--- src/rtl/spi_pkg.sv ---
// Shared SPI frame definitions, used by both the controller and the peripheral side.
package spi_pkg;

  localparam int unsigned FRAME_BITS = 16;
  localparam int unsigned ADDR_BITS  = 7;
  localparam int unsigned DATA_BITS  = 8;
  localparam int unsigned RW_BIT     = 15;
  localparam int unsigned MAX_ADDR   = 4;

  // Width of the bit counter (counts 0..FRAME_BITS-1) and of the phase timer.
  localparam int unsigned BIT_CNT_W  = $clog2(FRAME_BITS);
  localparam int unsigned TICK_W     = 8;

  typedef enum logic [2:0] {
    ST_IDLE,
    ST_SETUP,
    ST_HIGH,
    ST_LOW,
    ST_HOLD,
    ST_GAP
  } spi_state_e;

  // On-wire frame layout, MSB transmitted first.
  typedef struct packed {
    logic                 rw;
    logic [ADDR_BITS-1:0] addr;
    logic [DATA_BITS-1:0] data;
  } spi_frame_t;

  // True when the address is beyond the peripheral's register map.
  function automatic logic addr_out_of_range(input logic [ADDR_BITS-1:0] addr);
    return addr > ADDR_BITS'(MAX_ADDR);
  endfunction

endpackage

--- src/rtl/spi_tick_gen.sv ---
// Phase timer: reloads on every state change and flags the last cycle of the phase.
module spi_tick_gen
  import spi_pkg::*;
#(
  parameter int unsigned W = TICK_W
) (
  input  logic         clk,
  input  logic         rst_n,
  input  logic         load,
  input  logic [W-1:0] load_val,
  output logic         tick_c
);

  logic [W-1:0] cnt;

  // Down-counter: load with (phase length - 1), then count to zero and hold.
  always_ff @(posedge clk or negedge rst_n) begin
    if (!rst_n) begin
      cnt <= '0;
    end else if (load) begin
      cnt <= load_val;
    end else if (cnt != '0) begin
      cnt <= cnt - W'(1);
    end
  end

  // Counter at zero marks the final cycle of the current phase.
  assign tick_c = (cnt == '0);

endmodule

--- src/rtl/spi_controller.sv ---
// SPI mode-0 frame transmitter: one 16-bit {rw, addr, data} frame per accepted request.
module spi_controller
  import spi_pkg::*;
#(
  parameter int unsigned HALF_PERIOD = 4,
  parameter int unsigned GAP_CYCLES  = 8
) (
  input  logic                 clk,
  input  logic                 rst_n,
  input  logic                 req_valid,
  output logic                 req_ready,
  input  logic                 req_rw,
  input  logic [ADDR_BITS-1:0] req_addr,
  input  logic [DATA_BITS-1:0] req_data,
  output logic                 done,
  output logic                 addr_err,
  output logic                 SCLK,
  output logic                 nCS,
  output logic                 COPI
);

  localparam logic [TICK_W-1:0] HALF_LOAD = TICK_W'(HALF_PERIOD - 1);
  localparam logic [TICK_W-1:0] GAP_LOAD  = TICK_W'(GAP_CYCLES - 1);
  localparam logic [BIT_CNT_W-1:0] LAST_BIT = BIT_CNT_W'(FRAME_BITS - 1);

  spi_state_e            state;
  spi_state_e            state_next;
  logic [FRAME_BITS-1:0] shreg;
  logic [BIT_CNT_W-1:0]  bit_cnt;
  logic                  err_flag;
  logic                  done_pend;

  spi_frame_t            frame_c;
  logic                  accept_c;
  logic                  shift_c;
  logic                  done_set_c;
  logic                  tick_c;
  logic                  load_c;
  logic [TICK_W-1:0]     load_val_c;

  logic                  ncs_d;
  logic                  sclk_d;
  logic                  copi_d;
  logic                  ready_d;

  assign frame_c    = '{rw: req_rw, addr: req_addr, data: req_data};
  assign accept_c   = req_valid && req_ready;
  assign load_c     = (state_next != state);
  assign load_val_c = (state_next == ST_GAP) ? GAP_LOAD : HALF_LOAD;

  spi_tick_gen #(
    .W (TICK_W)
  ) u_tick_gen (
    .clk      (clk),
    .rst_n    (rst_n),
    .load     (load_c),
    .load_val (load_val_c),
    .tick_c   (tick_c)
  );

  // State register.
  always_ff @(posedge clk or negedge rst_n) begin
    if (!rst_n) begin
      state <= ST_IDLE;
    end else begin
      state <= state_next;
    end
  end

  // Next-state logic and pin values decoded from the current state.
  always_comb begin
    state_next = state;
    shift_c    = 1'b0;
    done_set_c = 1'b0;
    ncs_d      = 1'b1;
    sclk_d     = 1'b0;
    copi_d     = 1'b0;
    ready_d    = 1'b0;

    case (state)
      ST_IDLE: begin
        ready_d = !accept_c;
        if (accept_c) begin
          state_next = ST_SETUP;
        end
      end
      ST_SETUP: begin
        ncs_d  = 1'b0;
        copi_d = shreg[RW_BIT];
        if (tick_c) begin
          state_next = ST_HIGH;
        end
      end
      ST_HIGH: begin
        ncs_d  = 1'b0;
        sclk_d = 1'b1;
        copi_d = shreg[RW_BIT];
        if (tick_c) begin
          if (bit_cnt == LAST_BIT) begin
            state_next = ST_HOLD;
          end else begin
            state_next = ST_LOW;
            shift_c    = 1'b1;
          end
        end
      end
      ST_LOW: begin
        ncs_d  = 1'b0;
        copi_d = shreg[RW_BIT];
        if (tick_c) begin
          state_next = ST_HIGH;
        end
      end
      ST_HOLD: begin
        ncs_d = 1'b0;
        if (tick_c) begin
          state_next = ST_GAP;
        end
      end
      ST_GAP: begin
        if (tick_c) begin
          state_next = ST_IDLE;
          done_set_c = 1'b1;
        end
      end
      default: begin
        state_next = ST_IDLE;
      end
    endcase
  end

  // Frame capture on acceptance; shift toward the MSB on each falling SCLK.
  always_ff @(posedge clk or negedge rst_n) begin
    if (!rst_n) begin
      shreg    <= '0;
      bit_cnt  <= '0;
      err_flag <= 1'b0;
    end else if (accept_c) begin
      shreg    <= frame_c;
      bit_cnt  <= '0;
      err_flag <= addr_out_of_range(req_addr);
    end else if (shift_c) begin
      shreg    <= {shreg[FRAME_BITS-2:0], 1'b0};
      bit_cnt  <= bit_cnt + BIT_CNT_W'(1);
    end
  end

  // Output registers; done is held one extra cycle so it lands with req_ready.
  always_ff @(posedge clk or negedge rst_n) begin
    if (!rst_n) begin
      nCS       <= 1'b1;
      SCLK      <= 1'b0;
      COPI      <= 1'b0;
      req_ready <= 1'b0;
      done_pend <= 1'b0;
      done      <= 1'b0;
      addr_err  <= 1'b0;
    end else begin
      nCS       <= ncs_d;
      SCLK      <= sclk_d;
      COPI      <= copi_d;
      req_ready <= ready_d;
      done_pend <= done_set_c;
      done      <= done_pend;
      addr_err  <= done_pend && err_flag;
    end
  end

endmodule

--- config.mk ---
export PLATFORM = asap7
export DESIGN_NAME = spi_controller
export DESIGN_NICKNAME = d
export VERILOG_FILES = /design/src/rtl/spi_pkg.sv /design/src/rtl/spi_tick_gen.sv /design/src/rtl/spi_controller.sv
export SDC_FILE = /design/constraint.sdc
export NUM_CORES = 1
export LEC_CHECK = 0
export CAP_MARGIN = 20
export CORE_ASPECT_RATIO = 1.1
export CORE_MARGIN = 1
export CORE_UTILIZATION = 40
export CORNER = TC
export DETAILED_ROUTE_END_ITERATION = 12
export DONT_BUFFER_PORTS = 1
export PLACE_DENSITY = 0.62
export SYNTH_ARGS = -nofsm -noshare
export SYNTH_HDL_FRONTEND = slang
export SYNTH_SLANG_ARGS = --single-unit
export TNS_END_PERCENT = 100
--- constraint.sdc ---
# times in ps, capacitances in fF
create_clock -name clk -period 280 [get_ports clk]
set_input_delay 28 -clock clk [delete_from_list [all_inputs] [get_ports clk]]
set_output_delay 28 -clock clk [all_outputs]
set_load 2 [all_outputs]
==> results.md, run 1 <==
- Antenna-violating nets left: 0
- Hold Worst Slack: -0.6019 ps
- Failing checks: negative hold slack
- Largest net degree at the start of global routing: 40
- RSZ-0062 raised after global routing: false
- Final Cycle Share: 97.11%
- Switching portion of total power: 36.46%
- Clk buf depth: 2
- Post-Syn Area: 31.90 um2
- Placement Rows: 34
- Die Area: 119.5 um2
- Wire length per cell after detailed routing: 1.720 um
- Status: finished with violations
- Final setup fails: 0
- Fmax: 3678 MHz
- Slew Limit Fails: 0
- Remaining global-route overflow: 0
- Placed cells: 325
- CTS tree: done
- Vias in the first global route: 2224
- Max Fanout on Critical Path: 9
- Internal power: 476.2 uW
- Final Non-Filler Cells: 368
- P_sw: 273.3 uW
- Core area: 77.83 um2
- Pre-antenna DRT Iters: 4
- Clock Skew: 6.223 ps
- Setup TNS Final: 0 ps
- Fin util: 50.13%
- PD cells: 19210 nW/um2
- Die Ht: 11.37 um
- Worst slew margin: 45.50%
- Fin. Hold Viols: 7
- Static leakage: 0.02669 uW
- R2r setup slk: 8 ps
- Num CTS Buffers: 5
- Critical Path Sink Type: register
- DP Wirelength: 429.3 um
- Share of power burned in registers: 34.7%
- Root Buffer: BUFx2
- Slew @ Worst Pin: 174.4 ps
- Flops & latches, synth: 39
- Synth unique cells: 32
- Initial core utilization: 40.99%
- HP Class: in -> async
- Gr usage total: 6.825%
- Setup CP Type: reg -> reg
- Worst IR Drop VDD: 0.003886 V
- Period minus WS final: 271.9 ps
- R2r endpoint: shreg[4]$_DFFE_PN0P_
- Nets: 318
- PortBufs: 0
- Synthesis-to-layout area growth: 22.30%
- Share of post-route cells with drive strength above 1: 36.00%
- Crit path DAT: 311 ps
- First-pass GRT wire length: 1042 um
- Gpl congestion: 0.5170
- Syn_area_per_cell: 0.1457 um2
- Initial DRC Count: 45
- Die Width: 10.51 um
- DRC: 0
- Cells after synthesis: 219
- Total Wirelength: 633 um
- Worst path required time: 319 ps
- Htree depth: 2
- Clock power share: 12.7%
- Vias per std cell: 6.660
- Sequential area share after synthesis: 46.34%
- Worst Setup SP: u_tick_gen.cnt[4]$_DFFE_PN0P_
- Worst setup SP type: register
- Skew-Pair Late Insertion Delay: 55 ps
- Num Clock Sinks: 39
- Combinational Power Share: 52.6%
- Layout fillers: 406
- Reg2Reg Depth: 5
- Max Cap Viol: 0
- IO Pins: 25
- # diodes: 0
- Yosys warnings: 1
- Vias post-DR: 2451
- CTS clk-pin slew, worst paths: 36 ps
- Worst flop-to-flop path startpoint: u_tick_gen.cnt[4]$_DFFE_PN0P_
==> cell type report <==
type | instances | area [um2] | share of cell area, %
multi-input cells | 125 | 13.92 | 35.69
well taps | 68 | 1.983 | 5.082
inverters | 35 | 1.531 | 3.924
repair buffers | 54 | 4.345 | 11.14
tie cells | 39 | 1.706 | 4.372
flip-flops and latches | 39 | 14.78 | 37.89
clock inverters | 2 | 0.1750 | 0.4484
clock buffers | 6 | 0.5686 | 1.457
==> worst max-delay path: stages (launching register included) <==
cell and delay [ps]:
DFFASRHQNx1 77, AND4x2 53, AND5x2 52, BUFx6f 26, AO21x1 20, AO33x2 28
==> power groups by stage <==
stage	clock (uW)	combinational [uW]	sequential, uW
floorplan	0	345	263
finish	95.5	394	260
global placement	0	380	266
detailed placement	0	381	266
global route	100	413	263
CTS	96.8	395	260
==> how the worst max path moves through the flow <==
| stage | to | slack, ps | cells past startpoint |
|---|---|---|---|
| final | shreg[4]$_DFFE_PN0P_ | 8 | 5 |
| after global routing | shreg[14]$_DFFE_PN0P_ | 3 | 5 |
| after CTS | shreg[4]$_DFFE_PN0P_ | 0.05 | 5 |
| after detailed placement | shreg[4]$_DFFE_PN0P_ | 2 | 5 |
| after global placement | shreg[5]$_DFFE_PN0P_ | 6 | 5 |
| after floorplan | shreg[5]$_DFFE_PN0P_ | 1 | 5 |
==> Yosys cell counts, drive strengths merged <==
| library cell | n | area share [%] |
|---|---|---|
| AND2 | 10 | 2.7 |
| AND3 | 7 | 1.9 |
| AND4 | 5 | 1.6 |
| AND5 | 6 | 2.7 |
| AO21 | 17 | 4.7 |
| AO211 | 1 | 0.73 |
| AO22 | 1 | 0.41 |
| AO32 | 6 | 2.4 |
| AO33 | 11 | 5.0 |
| AOI21 | 8 | 2.9 |
| AOI211 | 2 | 1.1 |
| AOI22 | 1 | 0.46 |
| BUF | 19 | 5.1 |
| DFFASRHQN | 39 | 46 |
| INV | 35 | 4.8 |
| NAND2 | 9 | 2.7 |
| NOR2 | 6 | 1.6 |
| NOR3 | 1 | 0.50 |
| OA21 | 7 | 2.2 |
| OA211 | 5 | 1.8 |
| OAI21 | 1 | 0.37 |
| OR2 | 2 | 0.55 |
| OR3 | 2 | 0.55 |
| OR4 | 1 | 0.32 |
| OR5 | 13 | 4.8 |
| TIEHI | 1 | 0.14 |
| XNOR2 | 3 | 1.5 |
==> registers in the layout, summed over array words and instances, names as in the netlist <==
signal	cells
COPI	1
shreg	16
u_tick_gen.cnt	8
addr_err	1
SCLK	1
req_ready	1
done	1
bit_cnt	4
done_pend	1
state	3
err_flag	1
nCS	1
==> what timing repair did <==
| action | 4_1_cts | 5_1_grt |
|---|---|---|
| gates resized for setup | 0 | 1 |
| endpoints found under the setup margin | 0 | 16 |
| hold buffers | 34 | 0 |
| setup buffers | 0 | 1 |
| endpoints found under the hold margin | 59 | 0 |
==> cell usage in the layout, fill, tap and decap left out, drive strengths merged, types with 2 or more instances in the layout <==
master,Yosys,final
INV,35,37
AND4,5,5
AO21,17,17
OR2,2,2
TIEHI,1,39
AND3,7,7
BUF,19,60
NAND2,9,9
AND2,10,10
AO33,11,11
OA211,5,5
AOI211,2,2
OA21,7,7
AND5,6,6
AO32,6,6
OR3,2,2
OR5,13,13
XNOR2,3,3
NOR2,6,6
AOI21,8,8
DFFASRHQN,39,39
==> logic make-up after synthesis <==
kind of cell    synth area share [%]
compound gates                 22.12
other cells                   0.1371
buf+inv                        9.918
xor+xnor                       1.508
flops                          46.34
simple gates                   19.97
==> routing by layer <==
metal | vias to the layer above | wire length (um) | global-route usage [%]
M1 | 916 | - | -
M2 | 1373 | 237 | 15.41
M3 | 146 | 319 | 13.70
M4 | 16 | 60 | 2.200
M5 | 0 | 16 | 1.987
M6 | 0 | 0 | 0
M7 | - | 0 | 0
==> through the flow <==
stage | total power [uW] | hold WS (ps) | cell area (um2) | setup WS [ps]
after floorplan | 608.6 | 1.332 | 33.56 | 0.9719
after global placement | 645.4 | 8.030 | 35.69 | 5.734
after detailed placement | 647.3 | 7.943 | 35.69 | 2.184
after CTS | 752.0 | 1.906 | 38.91 | 0.04582
after global routing | 776.9 | 0.5620 | 39.02 | 2.919
final | 749.6 | -0.6019 | 39.02 | 8.081
Power figures use the tool's default switching activity.
==> inputs of run 2 (changes only) <==
Settings changed: CORE_ASPECT_RATIO 1.1 to not set, SYNTH_HIERARCHICAL set to 1, SYNTH_MINIMUM_KEEP_SIZE set to 0.
==> run 2 against run 1 <==
  * The run still ends with negative hold slack unresolved
  * First-iteration DRC count up 89%
  * Total power rose by 4.5%
  * Sequential share of layout area is 1.7 points lower
  * Combinational power up 1%
  * Highest routed layer unchanged
  * Clock skew is 0.51 ps lower
  * Die area down 0.21%
==> results.md, run 2 <==
- Num CTS Buffers: 5
- Flops & latches, synth: 39
- Commonest non-fill, non-tap cells in the layout: TIEHIx1, BUFx2, DFFASRHQNx1, INVx1, BUFx3
- CTS tree: done
- Main synth FF type: DFFASRHQNx1
- Clock power share: 11.7%
- Fmax: 3637 MHz
- Critical Path Sink Type: register
- Syn_area_per_cell: 0.1523 um2
- Root Buffer: BUFx2
- DRC: 0
- Die Area: 119.2 um2
- Initial DRC Count: 85
- Core area: 76.52 um2
- Top cells by count, synth: DFFASRHQNx1, INVx1, OR3x1, NAND3x1, OA211x2
- Storage element area: 14.78 um2
- Hold Worst Slack: -1.161 ps
- Share of post-route cells with drive strength above 1: 40.26%
- Synth unique cells: 37
- Largest net degree at the start of global routing: 40
- Share of power burned in registers: 37.4%
- Reg2Reg Depth: 8
- IO Pins: 25
- Num Clock Sinks: 39
- Pre-antenna DRT Iters: 4
- Combinational Power Share: 50.9%
- Yosys top cell by area: DFFASRHQNx1
- Multi-input gate area: 14.24 um2
- Cells after synthesis: 209
- Nets: 331
- Die Width: 10.92 um
- R2r setup slk: 5 ps
- Final instance area: 40.88 um2
- Die Ht: 10.92 um
- Skew-Pair Late Insertion Delay: 54 ps
- Final Non-Filler Cells: 377
- Biggest regs: shreg: 16 flops, u_tick_gen/cnt: 8 flops, bit_cnt: 4 flops
- Worst flop-to-flop path startpoint: u_tick_gen/cnt[6]$_DFFE_PN0P_
- Clock Skew: 5.715 ps
- Final Cycle Share: 98.20%
- Gpl congestion: 0.5096
- Placement Rows: 32
- HP Class: in -> async
- Ranking of synthesized cells by area: DFFASRHQNx1, NAND3x1, OA211x2
- Setup CP Type: reg -> reg
- PD cells: 19160 nW/um2
- Gr usage total: 6.115%
- PortBufs: 0
- Period minus WS final: 275.0 ps
- Area after DPL: 37.25 um2
- Final setup fails: 0
- Total Wirelength: 583 um
- Yosys warnings: 33
- Fin. Hold Viols: 4
- Vias per std cell: 5.854
- Failing checks: negative hold slack
- Switching portion of total power: 35.05%
- Layout fillers: 409
- Sequential area share after synthesis: 46.45%
- Worst setup SP type: register
- Slew @ Worst Pin: 172.9 ps
- CTS clk-pin slew, worst paths: 37 ps
- # diodes: 0
- Static leakage: 0.02925 uW
- Clk buf depth: 2
- Synthesis-to-layout area growth: 28.45%
- Most common cell in the netlist: DFFASRHQNx1
- Asr flop ratio synth: 100.0%
- Worst slew margin: 45.98%
- Htree depth: 2
- Yosys top cell area share: 46.45%
- DP Wirelength: 396.3 um
- Max Fanout on Critical Path: 7
- Worst IR Drop VDD: 0.003924 V
- Crit path DAT: 323 ps
- Fin util: 53.43%
- P_sw: 274.6 uW
- Max Cap Viol: 0
- Largest Register: shreg
- R2r endpoint: u_tick_gen/cnt[3]$_DFFE_PN0P_
- Antenna-violating nets left: 0
- Initial core utilization: 41.60%
- RSZ-0062 raised after global routing: true
- Vias post-DR: 2207
- Worst path required time: 328 ps
- Internal power: 508.8 uW
- Wire length per cell after detailed routing: 1.546 um
- Max reg flops: 16
- Remaining global-route overflow: 0
- Placed cells: 334
- Slew Limit Fails: 0
- First-pass GRT wire length: 963 um
- Post-Syn Area: 31.83 um2
- Status: finished with violations
- Vias in the first global route: 2120
==> run 2: cell count changes in the layout (fill, tap and decap cells not counted), moves of 10 or more <==
cell     previous run  this run
AO21x1             17         4
AO33x2             11         0
OR5x1              13         1
OR3x1               2        17
OA211x2             5        15
NAND3x1             0        16
BUFx3              18        29
==> run 2: how the worst max path moves through the flow <==
stage / start / endpoint / slack [ps] / depth (start not counted)
global placement: u_tick_gen/cnt[3]$_DFFE_PN0P_ / bit_cnt[3]$_DFFE_PN0P_ / 0.6 / 8
floorplan: u_tick_gen/cnt[0]$_DFFE_PN0P_ / u_tick_gen/cnt[3]$_DFFE_PN0P_ / -54 / 11
finish: u_tick_gen/cnt[6]$_DFFE_PN0P_ / u_tick_gen/cnt[3]$_DFFE_PN0P_ / 5 / 8
CTS: u_tick_gen/cnt[3]$_DFFE_PN0P_ / state[0]$_DFF_PN0_ / 4 / 9
detailed placement: u_tick_gen/cnt[3]$_DFFE_PN0P_ / bit_cnt[3]$_DFFE_PN0P_ / -4 / 8
global route: u_tick_gen/cnt[5]$_DFFE_PN0P_ / u_tick_gen/cnt[3]$_DFFE_PN0P_ / -4 / 8
==> run 2: stage by stage <==
| step | setup WS [ps] | power, uW | setup TNS, ps |
|---|---|---|---|
| finish | 5.042 | 783.4 | 0 |
| global route | -3.581 | 813.3 | -15.23 |
| CTS | 4.425 | 777.9 | 0 |
| detailed placement | -3.579 | 673.0 | -4.609 |
| global placement | 0.6174 | 668.9 | 0 |
| floorplan | -54.20 | 604.2 | -995.1 |
==> run 2: repair_timing <==
action                                  in CTS  in global routing
resized for setup                            3                  4
setup buffers                                0                  1
endpoints found under the setup margin       9                  7
gates cloned                                 0                  1
pin swaps                                    0                  6
hold buffers                                33                  0
hold endpoints to repair                    55                  0
==> run 2: layout make-up <==
class / count / share of cell area [%]
multi-input combinational: 119 / 34.84
inverter: 33 / 3.709
sequential: 39 / 36.16
timing repair buffer: 68 / 14.05
clock buffer: 8 / 1.748
tap: 64 / 4.565
tie: 46 / 4.922
==> run 2: cells by family after synthesis <==
kind of cell	synth area share (%)
buffers and inverters	9.208
and+or+nand+nor	24.23
AOI/OAI and AO/OA	18.19
other	0.4123
xor gates and xnor gates	1.512
DFF	46.45
==> run 2: power groups by stage <==
stage / logic (uW) / registers, uW / clock network [uW]
floorplan: 301 / 303 / 0
global placement: 372 / 297 / 0
detailed placement: 375 / 298 / 0
CTS: 391 / 292 / 94.4
global route: 419 / 297 / 97.6
finish: 399 / 293 / 91.9
==> run 2: metal layers <==
layer / track usage [%] / routed length [um] / vias to the layer above
M6: 0 / 0 / 0
M4: 1.861 / 26 / 25
M3: 12.26 / 301 / 60
M7: 0 / 0 / -
M5: 2.243 / 25 / 0
M1: - / - / 875
M2: 13.59 / 230 / 1247
==> run 2: critical path: stages, from the launching register on <==
cell and delay, ps:
DFFASRHQNx1 65, AND4x2 44, NAND2x2 12, INVx2 13, OA22x2 24, OA22x2 33, BUFx6f 27, NOR2x1 11
AO222x2 39
==> inputs of run 3 (changes only) <==
Settings changed: ABC_AREA set to 1.
==> run 3 against run 2 <==
  * The flow finishes with violations (negative setup slack)
  * First-iteration DRC count is 84% lower
  * Final cell count is 13% higher
  * Combinational power is 34% higher
  * Wire length is 1.4% lower
  * Worst setup slack worse by 87 ps
  * Largest power group unchanged
==> results.md, run 3 <==
- Status: finished with violations
- Failing checks: negative setup slack
- # diodes: 0
- GR Layer Usage M4: 2.025%
- Nets: 378
- Share of post-route cells with drive strength above 1: 38.61%
- Largest family of logic cells by synthesized area: simple AND/OR/NAND/NOR gates
- Total Wirelength: 575 um
- Clock Skew: 7.343 ps
- Synthesis-to-layout area growth: 33.35%
- Remaining global-route overflow: 0
- Core area: 80.83 um2
- Placed cells: 372
- Layout fillers: 446
- Vias per std cell: 5.401
- Hold Worst Slack: 2.590 ps
- GRT Max-Usage Layer: M2
- XOR/XNOR Fraction of Synth Area: 1.921%
- Max Fanout on Critical Path: 5
- Worst slew margin: 47.31%
- Placement Rows: 33
- Die Area: 124.1 um2
- Pre-CTS WS: -85.48 ps
- DRC: 0
- Htree depth: 2
- Cell Chain, Critical Path: NAND2x2 -> NOR2x2 -> NAND2x2 -> NOR2x2 -> AND2x4 -> OR3x1 -> AND2x2 -> XOR2x2 -> OAI21x1 -> BUFx3 -> NOR2x1 -> AO22x1
- Crit path DAT: 402 ps
- Max reg flops: 16
- Wire length per cell after detailed routing: 1.350 um
- RSZ-0062 raised after global routing: true
- Final Non-Filler Cells: 426
- Adder-Cell Fraction of Synth Area: 0%
- Delay-heaviest family, CP: simple AND/OR/NAND/NOR gates
- Main synth FF type: DFFASRHQNx1
- Ranking of synthesized cells by area: DFFASRHQNx1, NOR2x1, OAI21x1
- Fmax: 2761 MHz
- PD cells: 20390 nW/um2
- Num CTS Buffers: 5
- P_sw: 383.9 uW
- Initial DRC Count: 14
- Commonest non-fill, non-tap cells in the layout: BUFx3, BUFx2, TIEHIx1, DFFASRHQNx1, NOR2x1
- Vias post-DR: 2301
- Num Clock Sinks: 39
- Critical Path Max Stage Delay: 77 ps
- M3 global-route usage: 12.12%
- Internal power: 524.3 uW
- Clk buf depth: 2
- CTS clk-pin slew, worst paths: 44 ps
- Yosys top cell area share: 44.26%
- Largest net degree at the start of global routing: 40
- Root Buffer: BUFx2
- Static leakage: 0.03358 uW
- IO Pins: 25
- Antenna-violating nets left: 0
- Final setup fails: 27
- Yosys warnings: 33
- Skew-Pair Late Insertion Delay: 58 ps
- Final Cycle Share: 129.4%
- Worst path required time: 320 ps
- Vias in the first global route: 2218
- Largest Register: shreg
- R2r setup slk: -82 ps
- Compound-Gate Fraction of Synth Area: 20.21%
- Cells after synthesis: 228
- Pre-antenna DRT Iters: 2
- Max Cap Viol: 0
- Grt M2 use: 14.04%
- Initial core utilization: 41.32%
- DP Wirelength: 402.9 um
- Setup ws final: -82.19 ps
- Share of power burned in registers: 31.2%
- Worst setup SP type: register
- Synth unique cells: 34
- Fin. Hold Viols: 0
- Switching portion of total power: 42.26%
- First-pass GRT wire length: 995 um
- Simple-gate area share of the yosys netlist: 25.14%
- HP Class: in -> reg
- Slew @ Worst Pin: 168.6 ps
- Flops & latches, synth: 39
- Worst path bufs/invs: 1
- Top cells by count, synth: DFFASRHQNx1, NOR2x1, INVx1, OAI21x1, NAND2x1
- Combinational Power Share: 58.9%
- CTS tree: done
- Die Ht: 11.14 um
- Most common cell after layout, fill and taps aside: BUFx3
- Period minus WS final: 362.2 ps
- Yosys top cell by area: DFFASRHQNx1
- Gr usage total: 6.191%
- Most common cell in the netlist: DFFASRHQNx1
- Slew Limit Fails: 0
- CP max stage cell: DFFASRHQNx1
- Setup CP Type: reg -> reg
- Biggest regs: shreg: 16 flops, u_tick_gen/cnt: 8 flops, bit_cnt: 4 flops
- Gpl congestion: 0.5311
- Worst IR Drop VDD: 0.004146 V
- Die Width: 11.14 um
- Critical Path Sink Type: register
- Post-Syn Area: 33.40 um2
- Asr flop ratio synth: 100.0%
- Sequential area share after synthesis: 44.26%
- PortBufs: 0
- Syn_area_per_cell: 0.1465 um2
- Total power: 908.2 uW
- Clock power share: 9.9%
## run 3: worst register-to-register path: stages, from the launching register on
cell and delay [ps]:
DFFASRHQNx1 77, NAND2x2 24, NOR2x2 16, NAND2x2 17
NOR2x2 19, AND2x4 24, OR3x1 27, AND2x2 21
XOR2x2 34, OAI21x1 23, BUFx3 31, NOR2x1 10
AO22x1 22
## run 3: cell families (layout without fill, tap and decap cells)
kind of cell	Yosys count	count (layout)
simple gates	84	84
compound gates	59	59
flops	39	39
xor+xnor	4	4
buf+inv	39	128
other cells	3	46
## run 3: worst paths after layout
check                                                end  depth (start not counted)                           from
max                        u_tick_gen/cnt[7]$_DFFE_PN0P_                         12  u_tick_gen/cnt[0]$_DFFE_PN0P_
min                                 shreg[5]$_DFFE_PN0P_                          4                    req_data[5]
max reg2reg                u_tick_gen/cnt[7]$_DFFE_PN0P_                         12  u_tick_gen/cnt[0]$_DFFE_PN0P_
min reg2reg                               done$_DFF_PN0_                          1            done_pend$_DFF_PN0_
max in group asynchronous                  nCS$_DFF_PN1_                          2                          rst_n
min in group asynchronous           shreg[1]$_DFFE_PN0P_                          2                          rst_n
## run 3: timing repair
item / 4_1_cts / 5_1_grt
resized for setup: 6 / 0
cloned: 0 / 0
hold buffers: 34 / 5
setup buffers: 4 / 3
hold endpoints to repair: 56 / 5
pin swaps: 11 / 1
setup endpoints to repair: 28 / 29
## run 3: layer usage
metal  share of wire (%)  wire, um  vias up
M7                     0         0        -
M6                     0         0        0
M5                   3.8        22        0
M4                   7.3        42       21
M3                    49       281       92
M2                    40       230     1242
M1                     -         -      946
## run 3: metrics by stage
step / TNS, ps / instance area [um2] / util [%]
final: -1308 / 44.54 / 55.10
after global placement: -1637 / 40.14 / 49.66
after detailed placement: -1661 / 40.14 / 49.66
after floorplan: -1287 / 35.63 / -
after CTS: -1335 / 43.92 / 54.33
after global routing: -1661 / 44.54 / 55.10
## run 3: power by group through the flow
stage | registers, uW | logic (uW) | clock network, uW
after floorplan | 297 | 385 | 0
after global placement | 289 | 489 | 0
after detailed placement | 289 | 492 | 0
after CTS | 284 | 522 | 92.5
after global routing | 288 | 561 | 97.1
final | 283 | 535 | 89.5
## run 3: layout make-up
type	count	area (um2)	share of cell area (%)
multi-input combinational	147	16.02	35.97
tap	66	1.925	4.321
timing repair buffer	91	7.742	17.38
inverter	29	1.400	3.142
sequential	39	14.78	33.19
clock buffer	5	0.3645	0.8183
clock inverter	3	0.2916	0.6547
tie	46	2.012	4.517
